## config.mk

```make
export PLATFORM = asap7
export DESIGN_NAME = redmule_mx_decode_arbiter
export DESIGN_NICKNAME = d
export VERILOG_FILES = /design/src/rtl/redmule_mx_decode_arbiter.sv
export SDC_FILE = /design/constraint.sdc
export NUM_CORES = 1
export LEC_CHECK = 0
export BUFFER_PORTS_ARGS = -buffer_cell BUFx2_ASAP7_75t_R
export CAP_MARGIN = 40
export CORE_AREA = 3 3 25.5 25.7
export CORNER = BC
export CTS_BUF_LIST = BUFx2_ASAP7_75t_R
export DETAILED_ROUTE_END_ITERATION = 7
export DIE_AREA = 0 0 28.5 28.7
export PLACE_DENSITY = 0.45
export SLEW_MARGIN = 20
export SYNTH_ARGS = -nofsm -noshare
export SYNTH_HDL_FRONTEND = slang
export SYNTH_SLANG_ARGS = --single-unit
```

## constraint.sdc

```tcl
# times in ps, capacitances in fF
create_clock -name clk_i -period 180 [get_ports clk_i]
set_input_delay 36 -clock clk_i [delete_from_list [all_inputs] [get_ports clk_i]]
set_output_delay 36 -clock clk_i [all_outputs]
set_load 1 [all_outputs]
```

## src/rtl/redmule_mx_decode_arbiter.sv

```systemverilog
// redmule_mx_decode_arbiter: shares one MX decoder between NUM_REQ operand streamers, one whole block per grant
//
// Ports:
//   clk_i, rst_ni              clock, asynchronous active-low reset
//   req_valid_i / req_ready_o  per-requester block+exponent handshake
//   req_val_data_i             value blocks, requester r at [r*DATA_W +: DATA_W]
//   req_exp_data_i             shared exponents, requester r at [r*8 +: 8]
//   dec_val_valid_o/ready_i/data_o  value block towards the decoder
//   dec_exp_valid_o/ready_i/data_o  shared exponent towards the decoder
//   dec_fp16_valid_i/ready_o/data_i decoded element stream from the decoder
//   out_valid_o / out_ready_i  per-requester element handshake, only the owner sees valid
//   out_data_o                 decoded element, broadcast to all requesters
//   busy_o                     a block is being issued or drained
//
// Build option: define REDMULE_MX_ARB_FIXED_PRIO_EN for fixed priority (lowest index wins,
// rr_ptr_q stays 0); left undefined, arbitration is round-robin.
module redmule_mx_decode_arbiter #(
   parameter int unsigned DATA_W  = 256,
   parameter int unsigned BITW    = 16,
   parameter int unsigned NUM_REQ = 2
) (
   input  logic                      clk_i,
   input  logic                      rst_ni,
   input  logic [NUM_REQ-1:0]        req_valid_i,
   output logic [NUM_REQ-1:0]        req_ready_o,
   input  logic [NUM_REQ*DATA_W-1:0] req_val_data_i,
   input  logic [NUM_REQ*8-1:0]      req_exp_data_i,
   output logic                      dec_val_valid_o,
   input  logic                      dec_val_ready_i,
   output logic [DATA_W-1:0]         dec_val_data_o,
   output logic                      dec_exp_valid_o,
   input  logic                      dec_exp_ready_i,
   output logic [7:0]                dec_exp_data_o,
   input  logic                      dec_fp16_valid_i,
   output logic                      dec_fp16_ready_o,
   input  logic [BITW-1:0]           dec_fp16_data_i,
   output logic [NUM_REQ-1:0]        out_valid_o,
   input  logic [NUM_REQ-1:0]        out_ready_i,
   output logic [BITW-1:0]           out_data_o,
   output logic                      busy_o
);
   localparam int unsigned NUM_ELEMS = DATA_W / 8;
   localparam int unsigned OW = $clog2(NUM_REQ);
   localparam int unsigned CW = $clog2(NUM_ELEMS);

   typedef enum logic [1:0] {IDLE, ISSUE, DRAIN} state_e;

   state_e        state_q;
   logic [OW-1:0] owner_q;
   logic [OW-1:0] rr_ptr_q;
   logic [OW-1:0] winner;
   logic [CW-1:0] elem_cnt_q;
   logic          in_issue;
   logic          in_drain;
   logic          issue_hs;
   logic          elem_hs;

   // Scanning backwards lets the closest valid requester at or after rr_ptr_q overwrite the others.
   always_comb begin
      winner = rr_ptr_q;
      for (int k = NUM_REQ - 1; k >= 0; k--) begin
         if (req_valid_i[OW'((int'(rr_ptr_q) + k) % int'(NUM_REQ))])
            winner = OW'((int'(rr_ptr_q) + k) % int'(NUM_REQ));
      end
   end

   assign in_issue = state_q == ISSUE;
   assign in_drain = state_q == DRAIN;
   assign issue_hs = in_issue & req_valid_i[owner_q] & dec_val_ready_i & dec_exp_ready_i;
   assign elem_hs  = in_drain & dec_fp16_valid_i & out_ready_i[owner_q];
   assign busy_o   = state_q != IDLE;

   always_comb begin
      req_ready_o          = '0;
      out_valid_o          = '0;
      req_ready_o[owner_q] = in_issue & dec_val_ready_i & dec_exp_ready_i;
      out_valid_o[owner_q] = in_drain & dec_fp16_valid_i;
   end

   assign dec_val_valid_o  = in_issue & req_valid_i[owner_q];
   assign dec_exp_valid_o  = dec_val_valid_o;
   assign dec_val_data_o   = in_issue ? req_val_data_i[owner_q*DATA_W +: DATA_W] : '0;
   assign dec_exp_data_o   = in_issue ? req_exp_data_i[owner_q*8 +: 8] : '0;
   assign dec_fp16_ready_o = in_drain & out_ready_i[owner_q];
   assign out_data_o       = in_drain ? dec_fp16_data_i : '0;

   always_ff @(posedge clk_i or negedge rst_ni) begin
      if (!rst_ni) begin
         state_q    <= IDLE;
         owner_q    <= '0;
         rr_ptr_q   <= '0;
         elem_cnt_q <= '0;
      end else begin
         case (state_q)
            IDLE: begin
               if (|req_valid_i) begin
                  owner_q    <= winner;
                  elem_cnt_q <= '0;
                  state_q    <= ISSUE;
               end
            end
            ISSUE: begin
               if (issue_hs) state_q <= DRAIN;
            end
            DRAIN: begin
               if (elem_hs) begin
                  if (elem_cnt_q == CW'(NUM_ELEMS - 1)) begin
                     elem_cnt_q <= '0;
                     state_q    <= IDLE;
`ifndef REDMULE_MX_ARB_FIXED_PRIO_EN
                     rr_ptr_q   <= (owner_q == OW'(NUM_REQ - 1)) ? '0 : owner_q + 1'b1;
`endif
                  end else begin
                     elem_cnt_q <= elem_cnt_q + 1'b1;
                  end
               end
            end
            default: state_q <= IDLE;
         endcase
      end
   end
endmodule

```

==> results.md, run 1 <==
* PD cells at 19600 nW/um2
* Post-synth top flop: DFFASRHQNx1
* PortBufs at 840
* Mapped Avg Cell Area at 0.0892 um2
* Cell count after synthesis at 965
* Total wire length after detailed routing at 7300 um
* Maximum fanout along the worst path at 33
* Top-area cell type share of the netlist area at 54.4%
* DPL Wire Length at 6530 um
* Total power at 0.00312 W
* Vias in the first global route at 11700
* DR vias at 12400
* All-Layer GR Usage at 9.85%
* Final Instance Count excl. Fillers at 1960
* First-pass DRT Iterations at 4
* Most frequent cells after synthesis: AND2x2, AO21x1, BUFx2, AND3x1, DFFASRHQNx1
* Grt total ovfl at 0
* Antenna Nets Post-Route at 0
* FF-to-FF path depth at 8
* N_diodes at 0
* Sinks on Clock Net at 9
* Vias/cell at 6.34
* Max Slew Vio Count at 0
* Critical Path Start Type: flip-flop
* CP max stage delay at 46 ps
* Die Y at 28.7 um
* Outcome: finished with violations
* CP required at 144 ps
* Maximum clock insertion buffer count at 2
* RSZ-0062 raised after global routing: true
* PnR worst setup slack at -67.4 ps
* Synth Register Bits at 9
* Yosys warning count at 1
* Max Cap Viol at 0
* Final setup violating endpoints at 296
* Largest net degree at the start of global routing at 38
* Residual DRC at 0
* Fin crit share at 137%
* Synth cell types at 26
* Worst-Skew Late Latency at 31 ps
* Drt first-iter violations at 240
* First-pass GRT wire length at 9310 um
* Routed len/inst at 3.72 um
* Die W at 28.5 um
* CP top delay family: buffers and inverters
* Failing checks: negative setup slack
* CP Cell Sequence: BUFx6f -> BUFx10 -> AND2x4 -> AO21x1 -> AND2x2 -> BUFx2
* Worst IR drop on VDD at 5.37 mV
* H-tree depth at 1
* Clock buffer count from CTS at 3
* Critical path depth at 6
* Core box area at 503 um2
* Async S/R FF share, synth at 100%
* Slew margin rel. at 74.1%
* # nets final at 2348
* Post-Route Skew at 4.10 ps
* Placed Area at 151 um2
* Synthesis-to-finish area growth at 85.1%
* DP Cell Count at 1938
* Mapped cell area at 86.1 um2
* Share of layout cells above drive strength 1 at 81.5%
* Worst path arrival time at 211 ps
* Setup TNS at -14637 ps
* Most frequent cell after synthesis: AND2x2
* Die area at 818 um2
* Worst-Margin Slew at 82.9 ps
* Kind of critical path: flip-flop to primary output
* Starting Density at 17.1%
* Site Rows at 83
* Slowest CP cell: DFFASRHQNx1
* Sequential-to-total area share from yosys stat at 3.96%
* Hold Slack at 0.993 ps
* Fin area at 159 um2
* Crit end category: primary output
* Fmax achieved at 4.04 GHz
* Dominant cells by area after synthesis: AND2x2, AO21x1, BUFx2, DFFASRHQNx1, AND3x1
* IO Pins at 841
* Final hold violations at 0
* Placer Congestion at 0.609
* Leakage power at 123 nW
* Period minus WS final at 247 ps
* Critical path buffers and inverters at 3
* Clk pin slew, worst setup/hold paths at 19 ps
* Hold WC Path Type: input port to asynchronous set/reset pin
* Top cell type by total area after synthesis: AND2x2
* CTS tree: done
* Clk root buf: BUFx2
path summary, 6_finish.rpt:
check | slack (ps) | to | start
max in group asynchronous | 163 | elem_cnt_q[4] | rst_ni
hold reg to reg | 43 | elem_cnt_q[3] | elem_cnt_q[3]
setup reg to reg | -19 | elem_cnt_q[4] | owner_q
setup / recovery | -67 | dec_val_data_o[146] | owner_q
hold / removal | 1 | state_q[1] | rst_ni
min in group clk_i | 34 | state_q[1] | dec_val_ready_i
worst reg2reg max path: cells and delay by family, from the launching register on:
kind | cells | stage delay (ps)
AOI/OAI and AO/OA | 3 | 58
DFF | 1 | 46
and+or+nand+nor | 2 | 22
buffers and inverters | 3 | 61
report_power, final:
| group | leakage, nW | internal [W] | switching [W] |
|---|---|---|---|
| registers | 0.985 | 0.0000641 | 0.00000759 |
| clock network | 0.163 | 0.0000242 | 0.0000325 |
| logic | 122 | 0.00173 | 0.00126 |
repair_timing:
action	CTS	global route
setup buffers	0	6
gates resized for setup	18	94
gates cloned	0	12
hold buffers	0	0
pin swaps	2	34
endpoints found under the setup margin	295	296
per-stage QoR:
stage | util [%] | setup WS (ps)
2_1_floorplan | - | -2.00
3_3_place_gp | 30.1 | -25.0
3_5_place_dp | 30.1 | -26.9
4_1_cts | 30.4 | -57.0
5_1_grt | 31.7 | -65.3
6_report | 31.7 | -67.4
area by class of cell:
type / count / area [um2]
Fill cell: 2638 / 344
Multi-Input combinational cell: 854 / 78.1
Timing Repair Buffer: 909 / 71.7
Tap cell: 166 / 4.84
Sequential cell: 9 / 3.41
Inverter: 8 / 0.554
Tie cell: 9 / 0.394
Clock buffer: 3 / 0.219
Timing Repair inverter: 1 / 0.117
Clock inverter: 1 / 0.0583
registers in the layout, indices dropped and copies added (netlist names):
signal / flops
elem_cnt_q: 5
state_q: 2
owner_q: 1
rr_ptr_q: 1
logic make-up after synthesis:
| logic type | after synthesis | synth area share, % |
|---|---|---|
| flip-flops | 9 | 3.96 |
| other | 1 | 0.0508 |
| buffers and inverters | 101 | 8.45 |
| AO/OA/AOI/OAI | 281 | 29.0 |
| AND/OR/NAND/NOR | 573 | 58.5 |
metal layers:
| layer | GRT usage, % | up-vias | routed length [um] | part of all wire, % |
|---|---|---|---|---|
| M1 | - | 4762 | - | - |
| M7 | 0 | - | 0 | 0 |
| M3 | 14.4 | 1262 | 2400 | 33 |
| M2 | 15.9 | 5830 | 2110 | 29 |
| M4 | 11.0 | 559 | 1600 | 22 |
| M6 | 0 | 0 | 0 | 0 |
| M5 | 8.88 | 10 | 1170 | 16 |
cells in the final DEF, fill, tap and decap left out, drive strengths merged:
cell / netlist / layout
INV: 8 / 10
TIEHI: 1 / 9
AND4: 1 / 1
OA211: 3 / 3
OAI22: 2 / 2
AO21: 270 / 270
NAND2: 5 / 5
DFFASRHQN: 9 / 9
AND2: 536 / 536
AND5: 2 / 2
NOR2: 4 / 4
AND3: 21 / 21
OAI21: 2 / 2
OA21: 2 / 2
OR3: 2 / 2
NAND3: 1 / 1
AO22: 1 / 1
OR2: 1 / 1
AO32: 1 / 1
BUF: 93 / 912
Power figures use the tool's default switching activity.
==> run 2: changes to the inputs <==
--- a/config.mk
+++ b/config.mk
@@ -6,12 +6,13 @@
 export NUM_CORES = 1
 export LEC_CHECK = 0
+export ABC_AREA = 1
 export BUFFER_PORTS_ARGS = -buffer_cell BUFx2_ASAP7_75t_R
 export CAP_MARGIN = 40
-export CORE_AREA = 3 3 25.5 25.7
+export CORE_AREA = 3 3 26 26.2
 export CORNER = BC
 export CTS_BUF_LIST = BUFx2_ASAP7_75t_R
 export DETAILED_ROUTE_END_ITERATION = 7
-export DIE_AREA = 0 0 28.5 28.7
-export PLACE_DENSITY = 0.45
+export DIE_AREA = 0 0 29 29.2
+export PLACE_DENSITY = 0.41
 export SLEW_MARGIN = 20
 export SYNTH_ARGS = -nofsm -noshare
--- a/constraint.sdc
+++ b/constraint.sdc
@@ -3,3 +3,3 @@
 set_input_delay 36 -clock clk_i [delete_from_list [all_inputs] [get_ports clk_i]]
 set_output_delay 36 -clock clk_i [all_outputs]
-set_load 1 [all_outputs]
+set_load 10 [all_outputs]
==> run 2 against run 1 <==
  * Critical endpoint is now dec_val_data_o[74]
  * The flow still finishes with violations (negative setup slack)
  * Fmax is 1.7% higher
  * Routed wire length is 0.75% lower
  * Cell count is 11% lower
  * Clock skew is 2.6 ps lower
==> results.md, run 2 <==
* Outcome: finished with violations
* Failing checks: negative setup slack
* Residual DRC at 0
* Grt total ovfl at 0
* Final setup violating endpoints at 295
* Mapped Avg Cell Area at 0.103 um2
* Routed len/inst at 4.17 um
* Final hold violations at 0
* Clock buffer count from CTS at 3
* Pre-CTS WS at -44.6 ps
* Most frequent cell after synthesis: OA21x2
* Hold WC Path Type: input port to asynchronous set/reset pin
* CTS tree: done
* Vias in the first global route at 11200
* RSZ-0062 raised after global routing: true
* DR vias at 12000
* PnR worst setup slack at -63.4 ps
* Placed Area at 142 um2
* Top-area cell type share of the netlist area at 71.6%
* DP Cell Count at 1729
* Worst-Skew Late Latency at 29 ps
* Period minus WS final at 243 ps
* Slew margin rel. at 80.8%
* First-pass GRT wire length at 9220 um
* CP required at 144 ps
* Share of layout cells above drive strength 1 at 94.1%
* Post-synth top flop: DFFASRHQNx1
* Vias/cell at 6.92
* Layout fillers at 2615
* Sequential-to-total area share from yosys stat at 4.53%
* Maximum fanout along the worst path at 37
* Most common cell after layout, fill and taps aside: BUFx2
* Async S/R FF share, synth at 100%
* Fin area at 151 um2
* Top cell type by total area after synthesis: OA21x2
* Site Rows at 85
* CP endpoint: dec_val_data_o[74]
* Maximum clock insertion buffer count at 2
* Synth Register Bits at 9
* Top reg by flops: elem_cnt_q
* N_diodes at 0
* Antenna Nets Post-Route at 0
* Largest regs: elem_cnt_q x5, state_q x2
* FF-to-FF path depth at 9
* Final Instance Count excl. Fillers at 1735
* R2R Setup Slk at -24 ps
* Core box area at 527 um2
* Mapped cell area at 75.2 um2
* Most frequent cells after synthesis: OA21x2, BUFx2, AND3x1, NAND2x1, BUFx6f
* Kind of critical path: flip-flop to primary output
* Max Slew Vio Count at 0
* Worst setup path start: owner_q
* Crit end category: primary output
* Dominant cells by area after synthesis: OA21x2, BUFx2, DFFASRHQNx1, BUFx6f, AND3x1
* Post-Route Skew at 1.52 ps
* Worst r2r src: owner_q
* # nets final at 2119
* Max reg flops at 5
* Crit Reg-Reg Endpoint: rr_ptr_q
* Max Cap Viol at 0
* Drt first-iter violations at 101
* Die W at 29 um
* First-pass DRT Iterations at 4
* Placer Congestion at 0.630
* Cell count after synthesis at 733
* Commonest cells after routing, fill and taps aside: BUFx2, OA21x2, BUFx3
* IO Pins at 841
* Synthesis-to-finish area growth at 101%
* Yosys warning count at 1
* Fin crit share at 135%
* Worst path arrival time at 207 ps
* Sinks on Clock Net at 9
* Worst-Margin Slew at 61.6 ps
* H-tree depth at 1
* Total wire length after detailed routing at 7240 um
* Die Y at 29.2 um
* Clk root buf: BUFx2
* Die area at 847 um2
* PortBufs at 840
* Largest net degree at the start of global routing at 38
* Critical Path Start Type: flip-flop
* FF/Latch Area at 3.41 um2
* Starting Density at 14.3%
* Fmax achieved at 4.11 GHz
* DPL Wire Length at 6600 um
* Clk pin slew, worst setup/hold paths at 14 ps
* Synth cell types at 23
* Area of the multi-input gates at 62.7 um2
* All-Layer GR Usage at 9.51%
==> run 2: cell count changes in the layout (fill, tap and decap cells not counted), sizes merged, moves of 7 or more <==
cell,delta
AND2,-530
AO21,-267
NAND2,+15
NOR2,+11
OA21,+526
OAI21,+7
==> run 2: stage by stage <==
step	TNS, ps	hold slack, ps	utilization [%]
floorplan	-3603	19.1	-
global placement	-10250	41.0	27.0
detailed placement	-10466	41.0	27.0
CTS	-16585	5.06	28.0
global route	-19070	5.22	28.7
finish	-16381	4.82	28.7
==> run 2: logic make-up after synthesis <==
logic type / Yosys count / share of synthesized area [%]
other cells: 1 / 0.0581
flops: 9 / 4.53
buf+inv: 110 / 12.5
simple gates: 72 / 9.40
compound gates: 541 / 73.5
==> run 2: layer usage <==
| metal | part of all wire, % | track usage [%] | routed length (um) |
|---|---|---|---|
| M4 | 24 | 10.9 | 1700 |
| M3 | 34 | 14.2 | 2430 |
| M7 | 0 | 0 | 0 |
| M2 | 28 | 15.0 | 2010 |
| M5 | 15 | 8.38 | 1100 |
| M6 | 0 | 0 | 0 |
==> run 2: critical path, stage by stage (launching register included) <==
cell	delay (ps)
DFFASRHQNx1	46
BUFx3	26
BUFx10	25
OA21x2	23
OA21x2	15
BUFx2	26
==> run 2: area by class of cell <==
| cell class | instances | share of cell area [%] |
|---|---|---|
| multi-input cells | 613 | 41.5 |
| clock buffers | 4 | 0.193 |
| flip-flops and latches | 9 | 2.26 |
| tie cells | 9 | 0.261 |
| repair buffers | 914 | 51.9 |
| inverters | 16 | 0.589 |
| well taps | 170 | 3.28 |
==> run 2: timing repair <==
action,CTS,global route
gates cloned,0,1
setup endpoints to repair,295,297
hold buffers,0,0
gates resized for setup,281,117
setup buffers,1,0
==> run 2: worst min path at each step <==
stage	slack [ps]	end
after floorplan	19	elem_cnt_q[0]
after global placement	41	elem_cnt_q[1]
after detailed placement	41	elem_cnt_q[1]
after CTS	5	elem_cnt_q[1]
after global routing	5	elem_cnt_q[0]
final	5	elem_cnt_q[0]
Power of run 2 is left out: the tool's default activity adds up to more than one toggle a clock period on the data nets, which glitch-free logic cannot reach.
==> run 3: changes to the inputs <==
CORE_AREA = 3 3 25.7 25.9   (was 3 3 26 26.2)
DIE_AREA = 0 0 28.7 28.9   (was 0 0 29 29.2)
clock period = 255 ps   (was 180 ps; I/O delays follow)
==> run 3 against run 2 <==
  * The flow still finishes with violations (negative setup slack)
  * Global-route usage grew 0.75 points
  * Register-to-register slack better by 81 ps
  * Hold slack better by 14 ps
  * Sequential cell count stayed put
  * Via count is 0.62% lower
  * Setup slack improved by 62 ps
  * Clock-buffer cell count unchanged
  * Core utilization grew 1.3 points
==> results.md, run 3 (synthesis results as in run 2) <==
* CTS Hold Buffers Added at 0
* Maximum clock insertion buffer count at 2
* Top reg by flops: elem_cnt_q
* Period minus WS final at 256 ps
* Die area at 829 um2
* Clk pin slew, worst setup/hold paths at 14 ps
* Commonest cells after routing, fill and taps aside: BUFx2, OA21x2, BUFx3
* Grt total ovfl at 0
* CTS tree: done
* Post-Route Skew at 1.54 ps
* PortBufs at 840
* Total wire length after detailed routing at 7660 um
* Die Y at 28.9 um
* Synthesis-to-finish area growth at 102%
* Hold Slack at 19.2 ps
* Maximum fanout along the worst path at 21
* Layout fillers at 2603
* Residual DRC at 0
* Core box area at 507 um2
* RSZ-0062 raised after global routing: true
* Vias in the first global route at 11200
* Worst-Margin Slew at 45.0 ps
* Util after Layout at 29.9%
* Slew margin rel. at 85.9%
* First-pass GRT wire length at 9590 um
* Sinks on Clock Net at 9
* Clk root buf: BUFx2
* CP required at 204 ps
* Max reg flops at 5
* R2R Setup Slk at 57 ps
* DPL Wire Length at 6860 um
* Outcome: finished with violations
* Crit end category: primary output
* Die W at 28.7 um
* Largest net degree at the start of global routing at 41
* Hold WC Path Type: input port to asynchronous set/reset pin
* Slowest CP cell: DFFASRHQNx1
* Routed len/inst at 4.46 um
* Most common cell after layout, fill and taps aside: BUFx2
* Fmax achieved at 3.91 GHz
* All-Layer GR Usage at 10.3%
* Fin crit share at 100%
* Final setup violating endpoints at 14
* Crit Reg-Reg Endpoint: elem_cnt_q[1]
* Clock buffer count from CTS at 3
* Max Cap Viol at 0
* Vias/cell at 6.94
* Pre-CTS WS at 19.9 ps
* CP max stage delay at 46 ps
* FF-to-FF path depth at 9
* Critical path buffers and inverters at 4
* # nets final at 2107
* Critical Path Start Type: flip-flop
* Site Rows at 83
* Max Slew Vio Count at 0
* Kind of critical path: flip-flop to primary output
* Largest regs: elem_cnt_q x5, state_q x2
* CP top delay family: buffers and inverters
* Failing checks: negative setup slack
* First-pass DRT Iterations at 4
* Drt first-iter violations at 269
* DR vias at 11900
* Share of layout cells above drive strength 1 at 93.4%
* Worst r2r src: state_q[0]
* CP Cell Sequence: INVx2 -> NOR2x2 -> BUFx6f -> BUFx6f -> OA21x2 -> OA21x2 -> BUFx3
* PnR worst setup slack at -1.06 ps
* Worst path arrival time at 205 ps
* N_diodes at 0
* IO Pins at 841
* Final hold violations at 0
* Antenna Nets Post-Route at 0
* H-tree depth at 1
* Worst-Skew Late Latency at 30 ps
* Placer Congestion at 0.635
* Starting Density at 14.8%
-- run 3: cell count changes in the layout (fill, tap and decap cells not counted), sizes merged --
| cell | before | now |
|---|---|---|
| BUF | 918 | 906 |
-- run 3: timing repair --
action,in CTS,in global routing
resized for setup,296,192
setup endpoints to repair,263,263
hold endpoints to repair,0,0
cloned,2,8
setup buffers,3,8
pin swaps,0,1
-- run 3: cell type report --
cell class	count	area, um2	share of cell area [%]
inverters	16	0.889	0.586
well taps	166	4.84	3.19
repair buffers	902	79.6	52.4
tie cells	9	0.394	0.259
multi-input cells	613	62.4	41.1
flip-flops and latches	9	3.41	2.25
clock buffers	4	0.292	0.192
-- run 3: through the flow --
| stage | setup TNS [ps] | area [um2] | instances |
|---|---|---|---|
| final | -6.59 | 152 | 1719 |
| after floorplan | 0 | 75.6 | 741 |
| after detailed placement | 0 | 138 | 1695 |
| after global placement | 0 | 138 | 1695 |
| after global routing | -986 | 152 | 1719 |
| after CTS | -44.0 | 145 | 1704 |
-- run 3: routing by layer --
metal	routed length [um]	share of wire (%)	vias up	track usage, %
M1	-	-	4293	-
M2	2120	28	5854	15.8
M3	2490	32	1251	14.9
M4	1590	21	531	10.9
M5	1470	19	4	11.0
M6	0	0	2	0
M7	1	0.013	-	0
-- run 3: how the worst max path moves through the flow --
stage / depth (start not counted) / slack [ps] / endpoint / from
5_1_grt: 7 / -9 / dec_val_data_o[55] / state_q[1]
4_1_cts: 6 / -4 / dec_fp16_ready_o / state_q[0]
3_3_place_gp: 7 / 21 / dec_val_data_o[164] / state_q[1]
3_5_place_dp: 5 / 20 / dec_val_data_o[144] / owner_q
2_1_floorplan: 6 / 9 / dec_val_valid_o / state_q[1]
6_report: 7 / -1 / dec_val_data_o[132] / state_q[1]
-- run 3: worst register-to-register path: stages, from the launching register on --
cell	delay, ps
DFFASRHQNx1	52
BUFx6f	25
INVx8	19
NOR2x2	18
BUFx3	20
INVx4	7
AOI21x1	9
NOR2x2	16
NAND3x1	10
NAND2x1	10
Power of run 3 is left out for the same reason.
